===== src/rtl/micro_alpha_veryl_rr_mux.sv =====
// N-input registered mux with valid/ready handshakes and round-robin arbitration.
// Define MICRO_ALPHA_VERYL_RR_MUX_FIXED_PRIORITY_EN for fixed lowest-index-wins priority.
module micro_alpha_veryl_rr_mux #(
    parameter int unsigned N      = 2,
    parameter int unsigned WIDTH  = 32,
    localparam int unsigned SEL_W = $clog2(N)
) (
    input  logic             clk,
    input  logic             rst,
    input  logic [WIDTH-1:0] din [0:N-1],
    input  logic [N-1:0]     din_valid,
    output logic [N-1:0]     din_ready,
    output logic [WIDTH-1:0] dout,
    output logic [SEL_W-1:0] dout_sel,
    output logic             dout_valid,
    input  logic             dout_ready
);

    logic             load;
    logic             found;
    logic [SEL_W-1:0] grant_idx;
    logic [SEL_W-1:0] scan_base;
    int unsigned      scan_idx;

`ifdef MICRO_ALPHA_VERYL_RR_MUX_FIXED_PRIORITY_EN
    assign scan_base = '0;
`else
    logic [SEL_W-1:0] ptr_q;
    logic [SEL_W-1:0] ptr_d;

    assign scan_base = ptr_q;
`endif

    // Output register is empty or being drained this cycle.
    assign load = !dout_valid || dout_ready;

    // Scan from scan_base with wrap; the first requester wins.
    always_comb begin
        found     = 1'b0;
        grant_idx = '0;
        scan_idx  = 0;
        for (int unsigned k = 0; k < N; k++) begin
            scan_idx = 32'(scan_base) + k;
            if (scan_idx >= N) begin
                scan_idx = scan_idx - N;
            end
            if (!found && din_valid[scan_idx[SEL_W-1:0]]) begin
                found     = 1'b1;
                grant_idx = scan_idx[SEL_W-1:0];
            end
        end
    end

    always_comb begin
        din_ready = '0;
        if (found && load && !rst) begin
            din_ready[grant_idx] = 1'b1;
        end
    end

`ifndef MICRO_ALPHA_VERYL_RR_MUX_FIXED_PRIORITY_EN
    always_comb begin
        ptr_d = ptr_q;
        if (load && found) begin
            ptr_d = (grant_idx == SEL_W'(N - 1)) ? '0 : grant_idx + 1'b1;
        end
    end

    always_ff @(posedge clk) begin
        if (rst) begin
            ptr_q <= '0;
        end else begin
            ptr_q <= ptr_d;
        end
    end
`endif

    always_ff @(posedge clk) begin
        if (rst) begin
            dout       <= '0;
            dout_sel   <= '0;
            dout_valid <= 1'b0;
        end else if (load) begin
            if (found) begin
                dout       <= din[grant_idx];
                dout_sel   <= grant_idx;
                dout_valid <= 1'b1;
            end else begin
                // Nothing to forward: drop valid but keep the last word visible.
                dout_valid <= 1'b0;
            end
        end
    end

endmodule


===== config.mk =====
export PLATFORM = asap7
export DESIGN_NAME = micro_alpha_veryl_rr_mux
export DESIGN_NICKNAME = d
export VERILOG_FILES = /design/src/rtl/micro_alpha_veryl_rr_mux.sv
export SDC_FILE = /design/constraint.sdc
export NUM_CORES = 1
export LEC_CHECK = 0
export BUFFER_PORTS_ARGS = -buffer_cell BUFx2_ASAP7_75t_R
export CAP_MARGIN = 30
export CORE_MARGIN = 1.2
export CORE_UTILIZATION = 39
export CORNER = BC
export DETAILED_ROUTE_END_ITERATION = 16
export PLACE_DENSITY = 0.77
export SLEW_MARGIN = 20
export SYNTH_ARGS = -nofsm -noshare
export SYNTH_HDL_FRONTEND = slang
export SYNTH_SLANG_ARGS = --single-unit

===== constraint.sdc =====
# times in ps, capacitances in fF
create_clock -name clk -period 180 [get_ports clk]
set_clock_uncertainty 10 [all_clocks]
set_input_delay 45 -clock clk [delete_from_list [all_inputs] [get_ports clk]]
set_output_delay 45 -clock clk [all_outputs]
set_load 3 [all_outputs]

==> results.cfg, run 1 <==
[run_status]
status = finished with violations
failed_checks = negative setup slack

[sta]
fin_ws_ps = -20.7
setup_viol_count_final = 2
rsz0062_at_grt = yes
finalMaxSlewViolations = 0
post-route-period-util_pct = 111
report.final.hold_viol_count = 0
fin_crit_ps = 201
fin_setup_tns_ps = -36.1
worst_pin_slew_ps = 32.3
max_freq_mhz = 4980
max_slew_margin_pct = 89.9

[routing]
drc = 0
vias = 1956
viasPerCell = 6.29
wl_per_cell_um = 1.87
ant_nets = 0
drt_iter0_drc = 30
drt_pass1_iterations = 3
wirelength_um = 583

[floorplanning]
rows = 26
die_w_um = 9.71
coreArea_um2 = 50.8
dieArea_um2 = 94.4
start_util_pct = 41.1
die_height_um = 9.71
top_level_ports = 105

[cts]
root_buffer = BUFx2
cts_sinks = 35
clk_latency_ps = 38
clockBufferDepth = 2
cts_made_buffers = 5
cts_hold_buf = 0
htreeDepth = 2
cts_tree = built
clkTransAtPathRegs_ps = 25

[cells_and_area]
fill_cells = 270
drive_gt1_share_pct = 67.6
num_antenna_cells = 0
fin_area_um2 = 31.6
nNetsFinal = 327
seqCellArea_um2 = 10.2
multi_input_area_um2 = 8.00
syn_to_final_growth_pct = 51.2

[worst_hold_path]
hold_path_class = primary input to flop
min_from = din[20]

[grt]
grt_usage_pct = 7.57
grt_use_m2_pct = 15.2
grt_pass1_wl_um = 933
grt_use_m4_pct = 4.11
grt_pass1_vias = 1942
grt_use_m3_pct = 12.8
grt_max_degree = 27
gr-total-overflow = 0
busiest_layer = M2

[yosys]
yosysWarningCount = 1
synth_cells = 140
syn_area_per_cell_um2 = 0.149
ys_seq_elements = 35
syn_nets = 209
ys_seq_area_share_pct = 48.9
synth_area_um2 = 20.9
synth_cell_types = 18

[power_and_ir_drop]
p_switching_mw = 0.195
pwr-share-clk_pct = 27.0
p_leak_nw = 18.5
pwr-share-seq_pct = 46.6
p_int_mw = 0.517
power_mw = 0.712
p_sw_share_pct = 27.3
combinationalPowerShare_pct = 26.4
power_density_nw_per_um2 = 22600
ir_drop_mv = 4.16

[place]
dpl_cell_area_um2 = 30.2
port_buffers = 104
dp_hpwl_um = 474
place_congestion = 0.521

[worst_setup_path]
reg2reg_slack_ps = 9
cp.required_ps = 125
critPathKind = flop to output pin
worst-endpoint-arrival_ps = 146
worstSetupStartpointType = flop
cp_max_fo = 3
end_kind = output pin
r2r-start = dout_valid
startpoint = dout_valid

[run]
max_cap_violations = 0
## per-layer routing
metal  share of wire, %  vias to the layer above  wire length, um
M7                    0                        -                0
M5                   12                        0               68
M4                   10                       68               60
M2                   36                      958              211
M1                    -                      760                -
M3                   41                      170              241
M6                    0                        0                0
## flip-flops by register name, indices dropped and copies added (netlist names)
name	flops
dout	32
dout_sel	1
dout_valid	1
ptr_q	1
## logic make-up after synthesis
group                  Yosys count  share of synthesized area [%]
AOI/OAI and AO/OA               52                           35.3
buffers and inverters           47                           13.3
DFF                             35                           48.9
and+or+nand+nor                  6                           2.52
## cell type report
class | instances | share of cell area, %
Multi-Input combinational cell | 58 | 25.4
Tap cell | 52 | 4.81
Clock inverter | 1 | 0.231
Clock buffer | 7 | 2.26
Inverter | 37 | 5.18
Sequential cell | 35 | 32.3
Timing Repair Buffer | 121 | 29.8
## path summary, 6_finish.rpt
check             cells past startpoint           end
setup / recovery                      3  din_ready[0]
hold / removal                        2      dout[20]
hold reg to reg                       2      dout_sel
setup reg to reg                      5      dout[28]
## cell usage in the layout, fill, tap and decap left out
| master | count |
|---|---|
| AND2x2 | 2 |
| AND3x4 | 1 |
| AO21x1 | 2 |
| AO222x2 | 25 |
| AO32x1 | 7 |
| BUFx12 | 1 |
| BUFx2 | 106 |
| BUFx3 | 15 |
| BUFx4f | 1 |
| BUFx6f | 5 |
| DFFHQNx1 | 35 |
| INVx1 | 36 |
| INVx2 | 1 |
| INVx3 | 1 |
| NAND2x1 | 1 |
| NOR2x1 | 1 |
| OA211x2 | 8 |
| OA21x2 | 9 |
| OAI22x1 | 1 |
| OR3x1 | 1 |
## cells in the mapped netlist
cell type	instances	area share (%)
AO32x1	7	3.9
BUFx12f	1	1.3
NOR2x1	1	0.42
AO222x2	25	21
NAND2x1	1	0.42
OR3x1	1	0.42
OA211x2	8	4.5
BUFx4f	1	0.56
DFFHQNx1	35	49
OAI22x1	1	0.70
BUFx6f	2	1.4
AND2x2	2	0.84
OA21x2	9	4.4
AND3x1	1	0.42
BUFx2	3	1.0
BUFx3	3	1.3
AO21x1	2	0.84
INVx1	37	7.8
## repair_timing
| item | CTS | global route |
|---|---|---|
| setup endpoints to repair | 3 | 3 |
| hold endpoints to repair | 0 | 0 |
| pin swaps | 1 | 0 |
| setup buffers | 3 | 0 |
| gates resized for setup | 6 | 2 |
## stage by stage
stage / cells / setup slack, ps / util [%] / hold slack (ps)
2_1_floorplan: 140 / -5.33 / - / 43.5
3_3_place_gp: 300 / -6.74 / 59.5 / 34.7
3_5_place_dp: 300 / -7.49 / 59.5 / 34.9
4_1_cts: 311 / -21.2 / 62.1 / 11.7
5_1_grt: 311 / -25.6 / 62.1 / 9.65
6_report: 311 / -20.7 / 62.1 / 12.7
## worst max-delay path, cell delays in order (launching register included)
cell      delay (ps)
DFFHQNx1          44
OA21x2            20
OA211x2           28
BUFx6f            15
## power by group through the flow
stage	Clock [mW]	Sequential, mW	Combinational, mW
global route	0.204	0.333	0.196
finish	0.192	0.332	0.188
detailed placement	0	0.344	0.182
global placement	0	0.344	0.181
floorplan	0	0.343	0.108
CTS	0.195	0.332	0.189
Note: power is estimated with default switching activity, not from simulation.
==> inputs of run 2 (changes only) <==
BUFFER_PORTS_ARGS = unset   (was -buffer_cell BUFx2_ASAP7_75t_R)
CORE_UTILIZATION = 55   (was 39)
DONT_BUFFER_PORTS = 1   (was unset)
==> run 2 against run 1 <==
The flow still finishes with violations (negative setup slack). Die area is 22% lower. Combinational power is 33% lower. First-iteration DRC count is 50% higher. Sequential power hardly changed. Final cell count is 35% lower. Global-route usage is 0.44 points higher. Final area is 25% lower. Worst hold slack worse by 10 ps.
==> results.cfg, run 2 (same netlist as run 1, synthesis figures left out) <==
[run_status]
status = finished with violations
failed_checks = negative setup slack

[worst_setup_path]
worst_r2r_endpoint = dout[25]
reg2reg_depth = 5
end_kind = output pin
worstSetupStartpointType = flop
endpoint = din_ready[0]
critPathKind = flop to output pin
r2r-start = dout_valid
startpoint = dout_valid
cp.required_ps = 125
reg2reg_slack_ps = 7
worst-endpoint-arrival_ps = 147
cp_max_fo = 5

[place]
placed_cells = 187
place_ws_ps = 8.25
port_buffers = 0
place_congestion = 0.571
dp_hpwl_um = 391

[sta]
worst_pin_slew_ps = 73.0
whs_ps = 2.61
fin_ws_ps = -22.3
setup_viol_count_final = 2
fin_setup_tns_ps = -40.4
report.final.hold_viol_count = 0
max_slew_margin_pct = 77.2
post-route-period-util_pct = 112
fin_crit_ps = 202
finalMaxSlewViolations = 0
max_freq_mhz = 4940
rsz0062_at_grt = yes

[worst_hold_path]
hold_path_class = primary input to flop
hold_depth = 1

[cells_and_area]
num_antenna_cells = 0
syn_to_final_growth_pct = 13.6
multi_input_area_um2 = 8.00
regMostFlops = dout
seqCellArea_um2 = 10.2
largest_register_ffs = 32
nNetsFinal = 226
layout_common_cells = INVx1 (37), DFFHQNx1 (35), AO222x2 (25)
drive_gt1_share_pct = 46.2
final_util_pct = 65.4
fin_cells = 202
layout_commonest_cell = INVx1
fill_cells = 174

[grt]
grt_pass1_vias = 1505
grt_pass1_wl_um = 762
grt_usage_pct = 8.01
grt_max_degree = 28
gr-total-overflow = 0

[floorplanning]
dieArea_um2 = 73.3
start_util_pct = 57.6
die_height_um = 8.56
coreArea_um2 = 36.2
rows = 22
top_level_ports = 105
die_w_um = 8.56

[cts]
clkTransAtPathRegs_ps = 23
htreeDepth = 2
cts_tree = built
cts_made_buffers = 5
cts_sinks = 35
clockBufferDepth = 2
clk_latency_ps = 37
root_buffer = BUFx2

[power_and_ir_drop]
p_leak_nw = 13.5
power_density_nw_per_um2 = 26900
combinationalPowerShare_pct = 19.7
p_int_mw = 0.468
pwr-share-seq_pct = 52.1
pwr-share-clk_pct = 28.2
p_sw_share_pct = 26.6
p_switching_mw = 0.170
ir_drop_mv = 6.99

[routing]
drt_iter0_drc = 45
ant_nets = 0
drc = 0
viasPerCell = 7.65
vias = 1546
drt_pass1_iterations = 3
wirelength_um = 503
wl_per_cell_um = 2.49

[run]
max_cap_violations = 0
## run 2: changes by cell type in the layout (fill, tap and decap cells not counted), sizes merged
| cell | change |
|---|---|
| BUF | -100 |
| INV | -1 |
## run 2: metal layers
metal	up-vias	track usage [%]	wire length, um
M2	770	14.5	158
M5	0	4.88	52
M7	-	0	0
M3	163	14.4	208
M4	55	5.99	83
M6	0	0	0
M1	558	-	-
## run 2: repair_timing
item	in CTS	in global routing
hold buffers	0	3
pin swaps	1	0
gates cloned	2	0
setup endpoints to repair	2	2
endpoints found under the hold margin	0	3
setup buffers	2	0
resized for setup	4	0
## run 2: worst min path at each step
stage | start | to | slack [ps]
3_5_place_dp | ptr_q | ptr_q | 41
3_3_place_gp | ptr_q | ptr_q | 41
5_1_grt | din[6] | dout[6] | 0.02
2_1_floorplan | dout_sel | dout_sel | 43
6_report | din[6] | dout[6] | 3
4_1_cts | din[24] | dout[24] | 2
## run 2: stage by stage
stage / power [mW] / cell area (um^2)
2_1_floorplan: 0.451 / 20.9
3_3_place_gp: 0.461 / 22.2
3_5_place_dp: 0.463 / 22.2
4_1_cts: 0.639 / 23.5
5_1_grt: 0.655 / 23.7
6_report: 0.638 / 23.7
## run 2: worst max-delay path, stage by stage, from the launching register on
cell	delay (ps)
DFFHQNx1	44
OA21x2	21
OA211x2	28
BUFx6f	16
## run 2: area by class of cell
cell class / instances / share of cell area [%]
clock buffer: 8 / 3.14
tap: 44 / 5.41
multi-input combinational: 58 / 33.8
sequential: 35 / 43.1
inverter: 37 / 6.83
timing repair buffer: 20 / 7.81
## run 2: power by group through the flow
stage	registers [mW]	clock network [mW]	logic (mW)
finish	0.332	0.180	0.126
global route	0.334	0.191	0.130
CTS	0.333	0.182	0.125
detailed placement	0.344	0	0.119
global placement	0.344	0	0.118
floorplan	0.343	0	0.108
==> inputs of run 3 (changes only) <==
CORE_UTILIZATION = 45   (was 55)
PLACE_DENSITY = 0.65   (was 0.77)
SLEW_MARGIN = unset   (was 20)
==> run 3 against run 2 <==
The flow still finishes with violations (negative setup slack). Critical path type unchanged. Worst hold slack worse by 0.47 ps. Core utilization down 12 points. Non-clock buffer count is 1 lower. Via count is 1.1% higher. Critical path depth unchanged. Power is essentially flat. Maximum frequency grew 0.40%.
==> results.cfg, run 3 (same netlist as run 1, synthesis figures left out) <==
[run_status]
status = finished with violations
failed_checks = negative setup slack

[floorplanning]
die_w_um = 9.21
rows = 24
die_height_um = 9.21
dieArea_um2 = 84.8
coreArea_um2 = 43.7
top_level_ports = 105
start_util_pct = 47.7

[routing]
vias = 1563
wl_m2_um = 159
viasPerCell = 7.66
m3_length_um = 217
drc = 0
drt_iter0_drc = 31
drt_pass1_iterations = 3
wl_per_cell_um = 2.63
wl_m4_um = 83
wirelength_um = 536
ant_nets = 0

[cells_and_area]
num_antenna_cells = 0
drive_gt1_share_pct = 45.5
layout_common_cells = INVx1 (37), DFFHQNx1 (35), AO222x2 (25)
layout_commonest_cell = INVx1
final_util_pct = 53.9
syn_to_final_growth_pct = 12.9
fill_cells = 227
regMostFlops = dout
nNetsFinal = 225
largest_register_ffs = 32

[worst_setup_path]
startpoint = dout_valid
worst-endpoint-arrival_ps = 147
cp_max_fo = 6
r2r-start = dout_valid
worstSetupPathDepth = 3
worst_r2r_endpoint = dout[5]
end_kind = output pin
reg2reg_slack_ps = 6
cpPeakStageDelay_ps = 44
cp.required_ps = 125
cpMaxStageDelayCell = DFFHQNx1
path_buf_inv = 1
reg2reg_depth = 5
path_delay_family = compound AO/OA/AOI/OAI gates
critPathKind = flop to output pin
endpoint = din_ready[0]
worstSetupStartpointType = flop
cp_cell_sequence = OA21x2, OA211x2, BUFx6f

[sta]
post-route-period-util_pct = 112
rsz0062_at_grt = yes
setup_viol_count_final = 2
fin_crit_ps = 202
worst_pin_slew_ps = 76.9
finalMaxSlewViolations = 0
max_freq_mhz = 4960
fin_ws_ps = -21.5
report.final.hold_viol_count = 0
max_slew_margin_pct = 76.0

[power_and_ir_drop]
power_density_nw_per_um2 = 27100
power_mw = 0.638
p_leak_nw = 13.3
ir_drop_mv = 4.45

[cts]
root_buffer = BUFx2
clockBufferDepth = 2
clk_latency_ps = 37
htreeDepth = 2
clkTransAtPathRegs_ps = 23
cts_sinks = 35
cts_made_buffers = 5
cts_tree = built

[grt]
gr-total-overflow = 0
grt_pass1_wl_um = 777
grt_pass1_vias = 1501
grt_usage_pct = 7.32
grt_max_degree = 28

[place]
dp_hpwl_um = 398
place_congestion = 0.542
port_buffers = 0

[worst_hold_path]
hold_path_class = primary input to flop

[run]
max_cap_violations = 0
-- run 3: cell type report --
| class | count | area [um^2] | area share, % |
|---|---|---|---|
| flip-flops and latches | 35 | 10.2 | 43.3 |
| multi-input cells | 58 | 7.90 | 33.5 |
| repair buffers | 19 | 1.72 | 7.30 |
| inverters | 37 | 1.62 | 6.87 |
| well taps | 48 | 1.40 | 5.94 |
| clock buffers | 7 | 0.714 | 3.03 |
-- run 3: metrics by stage --
stage          instance area (um^2)  TNS (ps)  setup WS, ps  hold WS [ps]  std cells
2_1_floorplan                  20.9     -12.8         -5.33          43.5        140
3_3_place_gp                   22.2         0          10.8          41.0        189
3_5_place_dp                   22.2         0          8.01          41.2        189
4_1_cts                        23.3     -43.8         -22.5          1.36        201
5_1_grt                        23.6     -53.3         -26.8         0.194        204
6_report                       23.6     -41.9         -21.5          2.13        204
-- run 3: repair_timing --
item | in CTS | in global routing
resized for setup | 1 | 1
hold buffers | 0 | 3
hold endpoints to repair | 0 | 3
setup buffers | 2 | 0
pin swaps | 1 | 0
setup endpoints to repair | 2 | 4
cloned | 3 | 0
-- run 3: worst register-to-register path, stage delays in order, from the launching register on --
cell      delay (ps)
DFFHQNx1          44
OA21x2            21
OA211x2           28
BUFx3             16
BUFx4f            17
AO222x2           38
-- run 3: routing by layer --
metal / vias up / track usage [%]
M4: 74 / 5.29
M5: 2 / 5.60
M2: 769 / 12.7
M1: 555 / -
M3: 163 / 12.9
M6: 0 / 0
M7: - / 0
-- run 3: worst min path at each step --
stage / from / endpoint / slack (ps) / depth (start not counted)
after floorplan: dout_sel / dout_sel / 43 / 2
after global placement: ptr_q / ptr_q / 41 / 2
after detailed placement: ptr_q / ptr_q / 41 / 2
after CTS: din[18] / dout[18] / 1 / 1
after global routing: din[28] / dout[28] / 0.2 / 1
final: din[0] / dout[0] / 2 / 1
-- run 3: power breakdown --
group	total [mW]	switching, mW	internal, mW
clock network	0.181	0.0930	0.0882
registers	0.332	0.00779	0.324
logic	0.125	0.0708	0.0538
total	0.638	0.172	0.466
